$ cat config.mk
export PLATFORM = asap7
export DESIGN_NAME = pipe_adder_flat
export DESIGN_NICKNAME = d
export VERILOG_FILES = /design/src/rtl/pipe_adder_if.sv /design/src/rtl/pipe_adder.sv /design/src/flat_wrapper.sv
export SDC_FILE = /design/constraint.sdc
export NUM_CORES = 1
export LEC_CHECK = 0
export BUFFER_PORTS_ARGS = -buffer_cell BUFx2_ASAP7_75t_R
export CORE_ASPECT_RATIO = 0.9
export CORE_MARGIN = 3
export CORE_UTILIZATION = 50
export CORNER = TC
export DETAILED_ROUTE_END_ITERATION = 6
export PLACE_DENSITY_LB_ADDON = 0.08
export REMOVE_ABC_BUFFERS = 1
export SETUP_SLACK_MARGIN = 15.0
export SLEW_MARGIN = 15
export SYNTH_ARGS = -nofsm -noshare
export SYNTH_HDL_FRONTEND = slang
export SYNTH_SLANG_ARGS = --single-unit
$ cat constraint.sdc
# times in ps, capacitances in fF
create_clock -name clk -period 450 [get_ports clk]
set_input_delay 67.5 -clock clk [delete_from_list [all_inputs] [get_ports clk]]
set_output_delay 67.5 -clock clk [all_outputs]
set_load 2 [all_outputs]
$ cat src/rtl/pipe_adder_if.sv
// Operand/result handshake bundle for pipe_adder.
// The producer/consumer side uses master; the adder uses slave.
interface pipe_adder_if #(
   parameter int N = 32
);
   logic         in_valid;
   logic         in_ready;
   logic [N-1:0] a;
   logic [N-1:0] b;
   logic         c_in;
   logic         sub;
   logic         out_valid;
   logic         out_ready;
   logic [N-1:0] z;
   logic         c_out;
   logic         ovf;

   modport master (
      output in_valid, a, b, c_in, sub, out_ready,
      input  in_ready, out_valid, z, c_out, ovf
   );

   modport slave (
      input  in_valid, a, b, c_in, sub, out_ready,
      output in_ready, out_valid, z, c_out, ovf
   );
endinterface

$ cat src/rtl/pipe_adder.sv
// pipe_adder: pipelined carry-propagate adder/subtractor, one W=N/S-bit chunk per stage.
// Optional feature macro: PIPE_ADDER_OVF_EN builds the registered signed-overflow output.
module pipe_adder #(
   parameter int N = 32,
   parameter int S = 4
) (
   input logic         clk,
   input logic         rst,
   pipe_adder_if.slave bus
);
   localparam int W = N / S;

   logic [S-1:0] v_q;
   logic [S-1:0] v_d;
   logic         en_s;
   logic         acc_s;

   // A full, unconsumed last stage freezes every stage at once.
   assign en_s         = !v_q[S-1] || bus.out_ready;
   assign bus.in_ready = en_s && !rst;
   assign acc_s        = bus.in_valid && bus.in_ready;

   // Valid-bit shift; bubbles are kept in place during a stall.
   always_comb begin
      v_d = v_q;
      if (en_s) begin
         v_d[0] = acc_s;
         for (int k = 1; k < S; k++) begin
            v_d[k] = v_q[k-1];
         end
      end else begin
         v_d = v_q;
      end
   end

   // Valid-bit register.
   always_ff @(posedge clk) begin
      if (rst) begin
         v_q <= '0;
      end else begin
         v_q <= v_d;
      end
   end

   for (genvar k = 0; k < S; k++) begin : g_st
      localparam int OW = (S - k) * W;
      localparam int RW = (k + 1) * W;

      logic [OW-1:0] a_s;
      logic [OW-1:0] b_s;
      logic          cy_s;
      logic [W:0]    sum_s;
      logic [RW-1:0] r_d;
      logic [RW-1:0] r_q;
      logic          cy_d;
      logic          cy_q;

      // Stage 0 works straight off the bus; later stages off the skew/deskew registers.
      if (k == 0) begin : g_first
         assign a_s  = bus.a;
         assign b_s  = bus.b ^ {N{bus.sub}};
         assign cy_s = bus.c_in;
         assign r_d  = sum_s[W-1:0];
      end else begin : g_next
         assign a_s  = g_st[k-1].g_fwd.a_q;
         assign b_s  = g_st[k-1].g_fwd.b_q;
         assign cy_s = g_st[k-1].cy_q;
         assign r_d  = {sum_s[W-1:0], g_st[k-1].r_q};
      end

      assign sum_s = {1'b0, a_s[W-1:0]} + {1'b0, b_s[W-1:0]} + {{W{1'b0}}, cy_s};
      assign cy_d  = sum_s[W];

      // Result chunk and chunk carry register.
      always_ff @(posedge clk) begin
         if (rst) begin
            r_q  <= '0;
            cy_q <= 1'b0;
         end else if (en_s) begin
            r_q  <= r_d;
            cy_q <= cy_d;
         end
      end

      if (k < S - 1) begin : g_fwd
         logic [OW-W-1:0] a_q;
         logic [OW-W-1:0] b_q;

         // Upper operand chunks ride along until their stage.
         always_ff @(posedge clk) begin
            if (rst) begin
               a_q <= '0;
               b_q <= '0;
            end else if (en_s) begin
               a_q <= a_s[OW-1:W];
               b_q <= b_s[OW-1:W];
            end
         end
      end
   end

   assign bus.out_valid = v_q[S-1];
   assign bus.z         = g_st[S-1].r_q;
   assign bus.c_out     = g_st[S-1].cy_q;

`ifdef PIPE_ADDER_OVF_EN
   logic ovf_q;
   logic ovf_d;
   logic msb_cin_s;

   // Carry into the MSB recovered from its sum bit: cin = a ^ b ^ s.
   assign msb_cin_s = g_st[S-1].a_s[W-1] ^ g_st[S-1].b_s[W-1] ^ g_st[S-1].sum_s[W-1];
   assign ovf_d     = msb_cin_s ^ g_st[S-1].sum_s[W];

   // Overflow flag registered alongside the last result chunk.
   always_ff @(posedge clk) begin
      if (rst) begin
         ovf_q <= 1'b0;
      end else if (en_s) begin
         ovf_q <= ovf_d;
      end
   end

   assign bus.ovf = ovf_q;
`else
   assign bus.ovf = 1'b0;
`endif
endmodule

$ cat src/flat_wrapper.sv
// flat-port wrapper written by rule: the top's interface ports become plain ports
module pipe_adder_flat 
#(
   parameter int N = 32,
   parameter int S = 4
)
  (clk, rst, bus_in_valid, bus_a, bus_b, bus_c_in, bus_sub, bus_out_ready, bus_in_ready, bus_out_valid, bus_z, bus_c_out, bus_ovf);
  pipe_adder_if #(.N(N)) bus_i ();
  input logic clk;
  input logic rst;
  input wire logic [$bits(bus_i.in_valid)-1:0] bus_in_valid;
  input wire logic [$bits(bus_i.a)-1:0] bus_a;
  input wire logic [$bits(bus_i.b)-1:0] bus_b;
  input wire logic [$bits(bus_i.c_in)-1:0] bus_c_in;
  input wire logic [$bits(bus_i.sub)-1:0] bus_sub;
  input wire logic [$bits(bus_i.out_ready)-1:0] bus_out_ready;
  output wire logic [$bits(bus_i.in_ready)-1:0] bus_in_ready;
  output wire logic [$bits(bus_i.out_valid)-1:0] bus_out_valid;
  output wire logic [$bits(bus_i.z)-1:0] bus_z;
  output wire logic [$bits(bus_i.c_out)-1:0] bus_c_out;
  output wire logic [$bits(bus_i.ovf)-1:0] bus_ovf;
  assign bus_i.in_valid = bus_in_valid;
  assign bus_i.a = bus_a;
  assign bus_i.b = bus_b;
  assign bus_i.c_in = bus_c_in;
  assign bus_i.sub = bus_sub;
  assign bus_i.out_ready = bus_out_ready;
  assign bus_in_ready = bus_i.in_ready;
  assign bus_out_valid = bus_i.out_valid;
  assign bus_z = bus_i.z;
  assign bus_c_out = bus_i.c_out;
  assign bus_ovf = bus_i.ovf;
  pipe_adder #(.N(N), .S(S)) u_core (.clk(clk), .rst(rst), .bus(bus_i));
endmodule
$ cat asap7_excerpts/config.mk
# Excerpt of asap7/config.mk
# A value set with ?= is a default, which the design's own settings replace.
export DONT_USE_CELLS          = *x1p*_ASAP7* *xp*_ASAP7*
export DONT_USE_CELLS          += SDF* ICG*
export IO_PLACER_H             ?= M4
export IO_PLACER_V             ?= M5
export PLACE_DENSITY ?= 0.60
export MIN_ROUTING_LAYER       ?= M2
export MIN_CLK_ROUTING_LAYER   ?= M4
export MAX_ROUTING_LAYER       ?= M7
$ cat asap7_excerpts/tech.lef
# Excerpt of asap7/lef/asap7_tech_1x_201209.lef
LAYER M1
  TYPE ROUTING ;
  DIRECTION VERTICAL ;
  PITCH 0.036 ;
  WIDTH 0.018 ;
END M1
LAYER M2
  TYPE ROUTING ;
  DIRECTION HORIZONTAL ;
  WIDTH 0.018 ;
  PITCH 0.045 0.036 ;
END M2
LAYER M3
  TYPE ROUTING ;
  DIRECTION VERTICAL ;
  PITCH 0.036 ;
  WIDTH 0.018 ;
END M3
LAYER M4
  TYPE ROUTING ;
  DIRECTION HORIZONTAL ;
  PITCH 0.048 ;
  WIDTH 0.024 ;
END M4
LAYER M5
  TYPE ROUTING ;
  DIRECTION VERTICAL ;
  PITCH 0.048 ;
  WIDTH 0.024 ;
END M5
LAYER M6
  TYPE ROUTING ;
  DIRECTION HORIZONTAL ;
  PITCH 0.064 ;
  WIDTH 0.032 ;
END M6
LAYER M7
  TYPE ROUTING ;
  DIRECTION VERTICAL ;
  PITCH 0.064 ;
  WIDTH 0.032 ;
  TYPE ROUTING ;
  DIRECTION VERTICAL ;
END M7
# Excerpt of asap7/lef/asap7sc7p5t_28_R_1x_220121a.lef
SITE asap7sc7p5t
  CLASS CORE ;
  SIZE 0.054 BY 0.270 ;
END asap7sc7p5t
$ cat asap7_excerpts/setRC.tcl
# Excerpt of asap7/setRC.tcl
# Resistance in kohm and capacitance in fF, per um of wire. Final timing uses extracted values instead.
set_layer_rc -layer M2 -resistance 4.62311E-02 -capacitance 1.84542E-01
set_layer_rc -layer M3 -resistance 3.63251E-02 -capacitance 1.53955E-01
set_layer_rc -layer M4 -resistance 2.03083E-02 -capacitance 1.89434E-01
set_layer_rc -layer M5 -resistance 1.93005E-02 -capacitance 1.71593E-01
set_layer_rc -layer M6 -resistance 1.18619E-02 -capacitance 1.76146E-01
set_layer_rc -layer M7 -resistance 1.25311E-02 -capacitance 1.47030E-01
set_wire_rc -signal -resistance 3.23151E-02 -capacitance 1.73323E-01
set_wire_rc -clock -resistance 5.13971E-02 -capacitance 1.44549E-01
$ cat asap7_excerpts/cells.lib
/* Parts of the Liberty data used for synthesis and timing (excerpt, values as in the source).
   Cells: for some kinds of gate, the type with the most instances after synthesis (run 1). Some
   cells of the worst setup path after synthesis (run 1) are included. Delay tables are given for
   some arcs of that path, cut to the rows and columns near its slews and loads. Where several
   tables fit an arc's edges, the slowest sets its delay; tables that set no delay on this path are
   left out. Further tables are examples, with their first few index points only. All files have the
   units and conditions of the first. Other cells, attributes and tables are omitted. */
/* asap7/lib/NLDM/asap7sc7p5t_AO_RVT_TT_nldm_211120.lib.gz */
library (asap7sc7p5t_AO_RVT_TT_nldm_211120) {
  delay_model : table_lookup;
  capacitive_load_unit (1,ff);
  leakage_power_unit : "1pW";
  time_unit : "1ps";
  voltage_unit : "1V";
  nom_temperature : 25;
  nom_voltage : 0.7;
  operating_conditions (PVT_0P7V_25C) {
    process : 1;
    temperature : 25;
    voltage : 0.7;
  }
  lu_table_template (delay_template_7x7_x1) {
    variable_1 : input_net_transition;
    variable_2 : total_output_net_capacitance;
  }
  cell (AO32x1_ASAP7_75t_R) {
    area : 0.11664;
    pin (Y) {
      direction : output;
      function : "(A1 * A2 * A3) + (B1 * B2)";
      timing () {
        related_pin : "A1";
        timing_sense : positive_unate;
        timing_type : combinational;
        when : "(A2 * A3 * B1 * !B2)";
        cell_fall (delay_template_7x7_x1) {
          index_1 ("20, 40");
          index_2 ("0.72, 1.44, 2.88, 5.76");
          values ( \
            "30.3594, 33.7406, 39.4078, 49.4308", \
            "35.1016, 38.5225, 44.2085, 54.2992" \
          );
        }
      }
    }
    pin (A1) {
      direction : input;
      capacitance : 0.502399;
    }
    pin (A2) {
      direction : input;
      capacitance : 0.416872;
    }
    pin (A3) {
      direction : input;
      capacitance : 0.465327;
    }
    pin (B1) {
      direction : input;
      capacitance : 0.443051;
    }
    pin (B2) {
      direction : input;
      capacitance : 0.401133;
    }
  }
}
/* asap7/lib/NLDM/asap7sc7p5t_INVBUF_RVT_TT_nldm_220122.lib.gz */
library (asap7sc7p5t_INVBUF_RVT_TT_nldm_211120) {
  lu_table_template (delay_template_7x7_x1) {
    variable_1 : input_net_transition;
    variable_2 : total_output_net_capacitance;
  }
  cell (BUFx2_ASAP7_75t_R) {
    area : 0.0729;
    pin (Y) {
      direction : output;
      function : "A";
      timing () {
        related_pin : "A";
        timing_sense : positive_unate;
        timing_type : combinational;
        cell_fall (delay_template_7x7_x1) {
          index_1 ("20, 40");
          index_2 ("5.76, 11.52, 23.04");
          values ( \
            "32.0155, 41.7962, 60.6564", \
            "38.7057, 48.4234, 67.1997" \
          );
        }
      }
    }
    pin (A) {
      direction : input;
      capacitance : 0.534279;
    }
  }
  cell (INVx1_ASAP7_75t_R) {
    area : 0.04374;
    leakage_power () {
      value : 51.1588;
    }
    pin (Y) {
      direction : output;
      function : "!A";
      timing () {
        related_pin : "A";
        timing_sense : negative_unate;
        timing_type : combinational;
        cell_rise (delay_template_7x7_x1) {
          index_1 ("20, 40");
          index_2 ("1.44, 2.88, 5.76");
          values ( \
            "15.2686, 21.1646, 32.4575", \
            "20.6986, 28.2361, 39.9619" \
          );
        }
      }
    }
    pin (A) {
      direction : input;
      capacitance : 0.619928;
    }
  }
}
/* asap7/lib/NLDM/asap7sc7p5t_OA_RVT_TT_nldm_211120.lib.gz */
library (asap7sc7p5t_OA_RVT_TT_nldm_211120) {
  lu_table_template (delay_template_7x7_x1) {
    variable_1 : input_net_transition;
    variable_2 : total_output_net_capacitance;
  }
  cell (OA211x2_ASAP7_75t_R) {
    area : 0.11664;
    leakage_power () {
      value : 158.446;
    }
    pin (Y) {
      direction : output;
      function : "(A1 * B * C) + (A2 * B * C)";
      timing () {
        related_pin : "A1";
        timing_sense : positive_unate;
        timing_type : combinational;
        cell_fall (delay_template_7x7_x1) {
          index_1 ("10, 20");
          index_2 ("1.44, 2.88");
          values ( \
            "32.9037, 36.8356", \
            "35.2463, 39.199" \
          );
        }
      }
    }
    pin (A1) {
      direction : input;
      capacitance : 0.488092;
    }
    pin (A2) {
      direction : input;
      capacitance : 0.516908;
    }
    pin (B) {
      direction : input;
      capacitance : 0.393812;
    }
    pin (C) {
      direction : input;
      capacitance : 0.404454;
    }
  }
}
/* asap7/lib/NLDM/asap7sc7p5t_SEQ_RVT_TT_nldm_220123.lib */
library (asap7sc7p5t_SEQ_RVT_TT_nldm_220123) {
  power_lut_template (passive_power_template_7x1) {
    variable_1 : input_transition_time;
  }
  cell (DFFHQNx1_ASAP7_75t_R) {
    area : 0.2916;
    leakage_power () {
      value : 229.737;
    }
    pin (QN) {
      direction : output;
      function : "IQN";
    }
    pin (CLK) {
      direction : input;
      capacitance : 0.474736;
      internal_power () {
        when : "(!D * !QN)";
        fall_power (passive_power_template_7x1) {
          index_1 ("5, 10, 20");
          values ( \
            "0.573837, 0.570405, 0.564506" \
          );
        }
      }
    }
    pin (D) {
      direction : input;
      capacitance : 0.558822;
    }
    ff (IQN,IQNN) {
      clocked_on : "CLK";
      next_state : "!D";
    }
  }
}
/* asap7/lib/NLDM/asap7sc7p5t_SIMPLE_RVT_TT_nldm_211120.lib.gz */
library (asap7sc7p5t_SIMPLE_RVT_TT_nldm_211120) {
  lu_table_template (delay_template_7x7_x1) {
    variable_1 : input_net_transition;
    variable_2 : total_output_net_capacitance;
  }
  cell (FAx1_ASAP7_75t_R) {
    area : 0.20412;
    pin (CON) {
      direction : output;
      function : "(!A * !B) + (!A * !CI) + (!B * !CI)";
      timing () {
        related_pin : "CI";
        timing_sense : negative_unate;
        timing_type : combinational;
        when : "(A * !B)";
        cell_fall (delay_template_7x7_x1) {
          index_1 ("5, 10, 20, 40");
          index_2 ("0.72, 1.44, 2.88");
          values ( \
            "14.1164, 18.3907, 26.7797", \
            "15.781, 20.0678, 28.4641", \
            "18.8853, 23.1991, 31.6901", \
            "24.4416, 29.6789, 38.1638" \
          );
        }
      }
    }
    pin (SN) {
      direction : output;
      function : "(A * B * !CI) + (A * !B * CI) + (!A * B * CI) + (!A * !B * !CI)";
    }
    pin (A) {
      direction : input;
      capacitance : 1.82696;
    }
    pin (B) {
      direction : input;
      capacitance : 1.99671;
    }
    pin (CI) {
      direction : input;
      capacitance : 1.49446;
    }
  }
  cell (NAND2x1_ASAP7_75t_R) {
    area : 0.08748;
    leakage_power () {
      value : 91.2355;
    }
    pin (Y) {
      direction : output;
      function : "(!A) + (!B)";
    }
    pin (A) {
      direction : input;
      capacitance : 0.990183;
    }
    pin (B) {
      direction : input;
      capacitance : 0.990331;
    }
  }
}
* Cells and area after synthesis (run 1), for the excerpt's cell types
** Instances and area
- DFFHQNx1 :: number 184, area 53.654 um^2
- OA211x2 :: number 177, area 20.645 um^2
- NAND2x1 :: number 163, area 14.259 um^2
- INVx1 :: number 133, area 5.817 um^2
- BUFx2 :: number 63, area 4.593 um^2
- FAx1 :: number 11, area 2.245 um^2
- AO32x1 :: number 2, area 0.233 um^2
- types not in the excerpt (28) :: number 210, area 26.492 um^2
- total :: number 943, area 127.940 um^2

* Slew, load and delay along the worst setup path after synthesis (run 1)
OpenSTA, ideal clock, no wires.
** Start of the path
- Kind :: in2reg
- Input arrival :: 67.5 ps
** Arcs
- BUFx6f :: arc A to Y, edges fall to fall, slew at the input 0.0 ps, load capacitance 8.32 fF, cell delay 17.9 ps, output arrival 85.4 ps
- BUFx12f :: arc A to Y, edges fall to fall, slew at the input 14.1 ps, load capacitance 6.81 fF, cell delay 20.0 ps, output arrival 105.4 ps
- BUFx3 :: arc A to Y, edges fall to fall, slew at the input 9.3 ps, load capacitance 8.81 fF, cell delay 27.6 ps, output arrival 133.0 ps
- BUFx2 :: arc A to Y, edges fall to fall, slew at the input 24.1 ps, load capacitance 9.21 fF, cell delay 39.2 ps, output arrival 172.3 ps
- XOR2x2 :: arc A to Y, edges fall to rise, slew at the input 35.0 ps, load capacitance 1.49 fF, cell delay 41.1 ps, output arrival 213.4 ps
- FAx1 :: arc CI to CON, edges rise to fall, slew at the input 13.3 ps, load capacitance 0.62 fF, cell delay 16.2 ps, output arrival 229.6 ps
- INVx1 :: arc A to Y, edges fall to rise, slew at the input 21.7 ps, load capacitance 1.99 fF, cell delay 18.0 ps, output arrival 247.6 ps
- FAx1 :: arc CI to CON, edges rise to fall, slew at the input 22.5 ps, load capacitance 1.48 fF, cell delay 24.2 ps, output arrival 271.8 ps
- AO32x1 :: arc A1 to Y, edges fall to fall, slew at the input 32.7 ps, load capacitance 1.96 fF, cell delay 38.8 ps, output arrival 310.7 ps
- OA211x2 :: arc A1 to Y, edges fall to fall, slew at the input 19.9 ps, load capacitance 0.96 fF, cell delay 33.9 ps, output arrival 344.6 ps
- MAJx2 :: arc C to Y, edges fall to fall, slew at the input 13.9 ps, load capacitance 0.96 fF, cell delay 28.7 ps, output arrival 373.3 ps
- AOI21x1 :: arc A2 to Y, edges fall to rise, slew at the input 10.7 ps, load capacitance 0.56 fF, cell delay 11.1 ps, output arrival 384.4 ps
** End of the path
- Arrival time :: 384.4 ps
- Required time :: 429.2 ps
- Setup slack :: 44.8 ps

==> results of run 1 <==
-- per-layer routing --
layer  GRT usage  vias to the layer above
M1             -                     3193
M2         0.124                     4070
M3        0.0928                      273
M4        0.0304                       68
M5        0.0222                        0
M6             0                        0
M7             0                        -
-- stage by stage --
step | setup WS (ps) | power [W]
floorplan | -257 | 0.000740
global placement | 84.7 | 0.000769
detailed placement | 80.1 | 0.000769
CTS | 79.0 | 0.00124
global route | 67.6 | 0.00126
finish | 79.9 | 0.00123
-- power breakdown --
group          leakage (nW)  total, W  switching [W]  internal, W
registers              41.3  0.000560      0.0000252     0.000535
clock network          9.93  0.000480       0.000206     0.000273
logic                  74.5  0.000190      0.0000798     0.000110
-- cells by family (layout without fill, tap and decap cells) --
logic type | Yosys count | after routing | synth area share
compound gates | 226 | 226 | 0.204
flops | 184 | 184 | 0.419
fa+ha+maj | 39 | 39 | 0.0463
other cells | 1 | 1 | 0.000342
buf+inv | 206 | 279 | 0.0908
xor+xnor | 73 | 73 | 0.0921
simple gates | 214 | 214 | 0.147
-- cell usage after synthesis (2+ instances only) --
cell	n
AO221x1	4
MAJx2	28
INVx1	133
AND2x2	6
OA211x2	177
NOR2x1	7
BUFx4f	2
AOI21x1	8
OR3x1	7
XNOR2x1	5
AND3x1	8
AO21x1	17
BUFx3	4
FAx1	11
NAND2x1	163
BUFx6f	2
OR2x2	19
OA21x2	10
XNOR2x2	43
BUFx2	63
AO32x1	2
DFFHQNx1	184
OAI21x1	2
XOR2x2	25
OAI22x1	3
-- path summary, 6_finish.rpt --
kind,from,endpoint,cells past startpoint
min,bus_a[13],u_core.g_st[0].g_fwd.a_q[5],2
min reg2reg,u_core.v_q[2],u_core.v_q[3],1
max reg2reg,u_core.g_st[0].g_fwd.a_q[0],u_core.g_st[1].r_q[15],12
max,u_core.g_st[0].g_fwd.a_q[0],u_core.g_st[1].r_q[15],12
-- sequential cells by signal (all words and copies together) (netlist names) --
signal / cells
u_core.bus.c_out: 1
u_core.bus.z: 32
u_core.g_st.cy_q: 3
u_core.g_st.g_fwd.a_q: 48
u_core.g_st.g_fwd.b_q: 48
u_core.g_st.r_q: 48
u_core.v_q: 4
-- worst max-delay path, delay by kind of cell, from the launching register on --
| kind | cells | cell delay (ps) |
|---|---|---|
| AOI/OAI and AO/OA | 1 | 11 |
| buffers and inverters | 3 | 53 |
| DFF | 1 | 51 |
| xor gates and xnor gates | 1 | 35 |
| adders and majority gates | 7 | 200 |
-- final cells by class --
| type | instances | area [sq um] |
|---|---|---|
| fill | 1338 | 108 |
| multi-input combinational | 552 | 62.6 |
| sequential | 184 | 53.7 |
| timing repair buffer | 113 | 8.72 |
| inverter | 134 | 5.92 |
| clock buffer | 23 | 5.44 |
| tap | 110 | 3.21 |
| clock inverter | 9 | 1.82 |
| tie | 1 | 0.0437 |
==> metrics.csv, run 1 <==
stage,metric,value,unit
sta,relSlewSlack,0.0368,
floorplan,start_util,0.513,
sta,tns,0,ps
routing,drtAntennaViolNets,0,
yosys,synth-seq-area-share,0.419,
global_route,grt_first_pass_wirelength,3.52,mm
yosys,yosys.area.top_type_share,0.419,
yosys,avgSynthCellArea,0.136,sq um
routing,wl_m4,222,um
routing,drcViolationCount,0,
yosys,synth_async_sr_flop_share,0,
placed_design,place_congestion,0.511,
routing,drt-total-wl,2.21,mm
routing,num_vias,7604,
routing,m2_length,950,um
finish,final_common_cell,DFFHQNx1,
floorplan,io_pins,106,
critical_path,worstPathArrival,438,ps
clocking,cts_max_level,4,
yosys,syn_area,128,sq um
critical_path,end_kind,register,
sta,slew_violations,0,
finish,nets,1084,
clocking,root_buffer,BUFx4,
sta,skew,7.60,ps
outcome,status,"complete, no violations",
clocking,cts_hold_buf,0,
critical_path,cp_slowest_stage_delay,51,ps
critical_path,start_kind,register,
sta,hold_viol_final,0,
placed_design,dp_hpwl,1.49,mm
floorplan,fp.dieH,21.2,um
yosys,synth_area_leader_cell,DFFHQNx1,
pwr,peakVddDrop,0.00306,V
clocking,clk_pin_slew,24,ps
clocking,cts_tree,built,
sta,whs,9.81,ps
routing,wl_m3,917,um
finish,final_cells,1126,
placed_design,placed_cell_area,134,sq um
clocking,cts.path.max_buffers,2,
floorplan,core.rowCount,55,
yosys,synthTopCellsByArea,"DFFHQNx1 42%, OA211x2 16%, NAND2x1 11%",
sta,rsz0062_at_grt,false,
pwr,p_per_area,8700,mW/mm^2
sta,final.min_clock_period,370,ps
critical_path,r2r_setup_slack,80,ps
floorplan,core,249,sq um
floorplan,die-area,484,sq um
finish,diodes,0,
sta,timing.fmax,2.70,GHz
routing,wl_per_cell,1.96,um
min_path,hold_path.class,in -> reg,
finish,drive_above_1_share,0.451,
yosys,ys_seq_elements,184,
global_route,grt_max_degree,175,
global_route,track_usage,0.0546,
yosys,syn_inst,943,
critical_path,path_cells,"INVx1, FAx1, INVx1, FAx1, INVx1, FAx1, MAJx2, MAJx2, MAJx2, MAJx2, XNOR2x2, AOI21x1",
flow_run,max_cap_violations,0,
sta,setup_viol,0,
yosys,synth_ff_type,DFFHQNx1,
yosys,synth_warnings,1,
clocking,cts.sinks,184,
clocking,cts_buffers,17,
clocking,ctsResizeCount,0,
routing,drt_pass1_iterations,4,
global_route,grt-ovfl-total,0,
yosys,synth.distinct_cells,35,
placed_design,dpl.cell_count,1094,
routing,vias_per_cell,6.75,
global_route,grt_pass1_vias,6990,
clocking,postCtsSetupRepairBufs,0,
pwr,p_leak,126,nW
critical_path,path_max_fanout,2,
routing,top_layer_used,M5,
finish,fin_area,141,sq um
critical_path,worst-endpoint-required,518,ps
sta,period_share,0.822,
floorplan,dieWidth,22.9,um
clocking,clock_latency,87,ps
placed_design,port_buffers,104,
finish,fin_util,0.567,
routing,drtIter0Drc,239,
sta,tightestPinTransition,308,ps
critical_path,worst_path_max_delay_cell,DFFHQNx1,
finish,final_cell_mix,"184 x DFFHQNx1, 177 x OA211x2, 163 x NAND2x1, 132 x INVx1, 104 x BUFx2",
finish,area_delta_synth_final,10.5,%
critical_path,crit_top_cell,MAJx2,
critical_path,path_class,reg -> reg,
Note: power is estimated with default switching activity, not from simulation.
==> run 2: changes to the inputs <==
--- a/config.mk
+++ b/config.mk
@@ -5,6 +5,7 @@
 export SDC_FILE = /design/constraint.sdc
 export NUM_CORES = 1
 export LEC_CHECK = 0
+export ABC_AREA = 1
 export BUFFER_PORTS_ARGS = -buffer_cell BUFx2_ASAP7_75t_R
 export CORE_ASPECT_RATIO = 0.9
 export CORE_MARGIN = 3
==> constraint.sdc (replaced) <==
# times in ps, capacitances in fF
create_clock -name clk -period 340 [get_ports clk]
set_input_delay 51 -clock clk [delete_from_list [all_inputs] [get_ports clk]]
set_output_delay 51 -clock clk [all_outputs]
set_load 2 [all_outputs]
==> run 2 against run 1 <==
  * Core utilization up 4.1 points
  * Die area down 6.3%
  * Via count shrank 5.9%
  * Register-to-register slack got worse by 57 ps
  * Worst hold slack worse by 6.0 ps
  * Synthesized area down 8.5%
  * Sequential power increased by 29%
  * Highest routed layer unchanged
==> metrics.csv, run 2 <==
stage,metric,value,unit
critical_path,rr_startpoint,u_core.g_st[2].g_fwd.b_q[0],
placed_design,post-place-ws,22.9,ps
yosys,ys_seq_elements,184,
global_route,grtUsagem4,0.0284,
routing,vias_per_cell,6.53,
global_route,grtUsagem2,0.121,
finish,drive_above_1_share,0.326,
yosys,avgSynthCellArea,0.143,sq um
clocking,cts_max_level,4,
pwr,p_leak,113,nW
clocking,cts.path.max_buffers,2,
global_route,grt_max_degree,111,
min_path,whs_path_depth,3,
routing,num_vias,7158,
critical_path,path_max_fanout,3,
sta,relSlewSlack,0.563,
sta,hold_viol_final,0,
sta,period_share,0.933,
placed_design,dp_hpwl,1.57,mm
critical_path,path_class,reg -> reg,
critical_path,worst_path_max_delay_cell,DFFHQNx1,
pwr,peakVddDrop,0.00586,V
global_route,track_usage,0.0583,
finish,top_regs,"u_core.g_st.g_fwd.a_q: 48 flops, u_core.g_st.g_fwd.b_q: 48 flops, u_core.g_st.r_q: 48 flops",
critical_path,cp.buffers_inverters,4,
yosys,synth-seq-area-share,0.459,
critical_path,worst-endpoint-required,410,ps
clocking,cts_buffers,17,
yosys,synth_area_leader_cell,DFFHQNx1,
clocking,cts_tree,built,
floorplan,fp.dieH,20.5,um
routing,drt_pass1_iterations,6,
yosys,synth_warnings,1,
critical_path,worstPathArrival,387,ps
yosys,syn_area,117,sq um
global_route,grt-ovfl-total,0,
global_route,grt_pass1_vias,6849,
routing,drtAntennaViolNets,0,
critical_path,r2r_setup_slack,23,ps
global_route,grt_first_pass_wirelength,3.40,mm
yosys,synth_common_cells,"184 x DFFHQNx1, 182 x INVx1, 102 x AO22x1",
floorplan,start_util,0.518,
clocking,cts.sinks,184,
finish,area_delta_synth_final,17.4,%
routing,drt-total-wl,2.20,mm
critical_path,path_cells,"INVx1, FAx1, INVx1, FAx1, INVx1, FAx1, INVx1, AND3x1, NOR2x1, XOR2x2, AOI21x1",
placed_design,place_congestion,0.517,
critical_path,cp_slowest_stage_delay,51,ps
critical_path,worstRegToRegCells,11,
critical_path,end_kind,register,
sta,final.min_clock_period,317,ps
placed_design,dpl.cell_count,1000,
routing,drcViolationCount,0,
routing,wl_per_cell,2.00,um
yosys,syn_inst,820,
critical_path,cpLargestDelayFamily,adder cells,
global_route,grtUsagem3,0.111,
yosys,synth_async_sr_flop_share,0,
finish,diodes,0,
critical_path,crit_top_cell,INVx1,
min_path,hp-start,bus_a[0],
yosys,synth.distinct_cells,32,
critical_path,start_kind,register,
sta,tightestPinTransition,140,ps
clocking,root_buffer,BUFx4,
finish,final_cells,1097,
finish,nets,1062,
clocking,clock_latency,86,ps
finish,fin_util,0.608,
sta,timing.fmax,3.15,GHz
floorplan,dieWidth,22.1,um
floorplan,die-area,454,sq um
yosys,synth_ff_type,DFFHQNx1,
floorplan,core.rowCount,52,
sta,slew_violations,0,
placed_design,port_buffers,104,
yosys,synthMostInstantiatedCell,DFFHQNx1,
floorplan,core,226,sq um
critical_path,r2r-end,u_core.bus.z[31],
global_route,grt-busiest-layer,M2,
sta,setup_ws,22.9,ps
floorplan,io_pins,106,
sta,rsz0062_at_grt,true,
clocking,clk_pin_slew,19,ps
sta,tns,0,ps
pwr,p_total,0.00147,W
outcome,status,"complete, no violations",
flow_run,max_cap_violations,0,
finish,final_cell_mix,"184 x DFFHQNx1, 179 x INVx1, 160 x BUFx2, 102 x AO22x1, 56 x OAI22x1",
finish,final_common_cell,DFFHQNx1,
yosys,yosys.area.top_type_share,0.459,
min_path,hold_path.class,in -> reg,
yosys,synthTopCellsByArea,"DFFHQNx1 46%, AO22x1 11%, OAI22x1 7.0%",
sta,skew,6.05,ps
sta,setup_viol,0,
pwr,p_per_area,10700,mW/mm^2
routing,drtIter0Drc,109,
min_path,min_to,u_core.g_st[0].r_q[0],
## run 2: cell types whose count changed after synthesis, moves of 28 or more
cell,before,now
OA211x2,177,6
NAND2x1,163,34
AO22x1,1,102
OAI22x1,3,56
INVx1,133,182
MAJx2,28,0
## run 2: final cells by class
| type | count | area [sq um] |
|---|---|---|
| tie cells | 1 | 0.0437 |
| clock inverters | 11 | 1.88 |
| well taps | 104 | 3.03 |
| inverters | 183 | 8.09 |
| fillers | 1150 | 88.6 |
| repair buffers | 187 | 14.7 |
| multi-input cells | 407 | 51.8 |
| flip-flops and latches | 184 | 53.7 |
| clock buffers | 20 | 4.08 |
## run 2: metal layers
| metal | routed length, um | share of wire |
|---|---|---|
| M6 | 0 | 0 |
| M4 | 187 | 0.085 |
| M3 | 1010 | 0.46 |
| M2 | 865 | 0.39 |
| M5 | 136 | 0.062 |
| M7 | 0 | 0 |
## run 2: worst min-delay path: cells and delay by family
kind                     cells  cell delay, ps
AO/OA/AOI/OAI                1              11
buffers and inverters        1              18
adder cells (fa/ha/maj)      1              21
## run 2: worst max path at each step
stage | from | end | slack [ps] | cells after the start
after floorplan | u_core.v_q[3] | u_core.bus.z[29] | -453 | 5
after global placement | u_core.g_st[2].g_fwd.a_q[0] | u_core.bus.z[31] | 31 | 11
after detailed placement | u_core.g_st[2].g_fwd.a_q[0] | u_core.bus.z[31] | 23 | 11
after CTS | u_core.g_st[1].g_fwd.a_q[0] | u_core.g_st[2].r_q[21] | 20 | 10
after global routing | u_core.g_st[2].g_fwd.a_q[0] | u_core.bus.z[31] | 6 | 11
final | u_core.g_st[2].g_fwd.b_q[0] | u_core.bus.z[31] | 23 | 11
## run 2: cells by family after synthesis
logic type               synth area share
AO/OA/AOI/OAI                       0.274
buffers and inverters              0.0991
flip-flops                          0.459
AND/OR/NAND/NOR                    0.0619
XOR/XNOR                           0.0874
adder cells (fa/ha/maj)            0.0192
other                            0.000374
## run 2: timing repair
action                                  CTS  global route
setup buffers                             2             7
hold endpoints to repair                 34            22
endpoints found under the setup margin    1             4
gates resized for setup                   4             2
cloned                                    1             0
hold buffers                             34            22
pin swaps                                 2             4
## run 2: stage by stage
| stage | instance area, sq um | hold WS (ps) |
|---|---|---|
| after CTS | 135 | 0.104 |
| after global placement | 126 | 51.2 |
| after global routing | 137 | 0.371 |
| after detailed placement | 126 | 51.4 |
| after floorplan | 113 | 50.0 |
| final | 137 | 3.80 |
## run 2: report_power, final
| group | internal (W) | switching [W] |
|---|---|---|
| clock | 0.000273 | 0.000263 |
| combinational | 0.000112 | 0.000107 |
| sequential | 0.000695 | 0.0000247 |
| total | 0.00108 | 0.000395 |
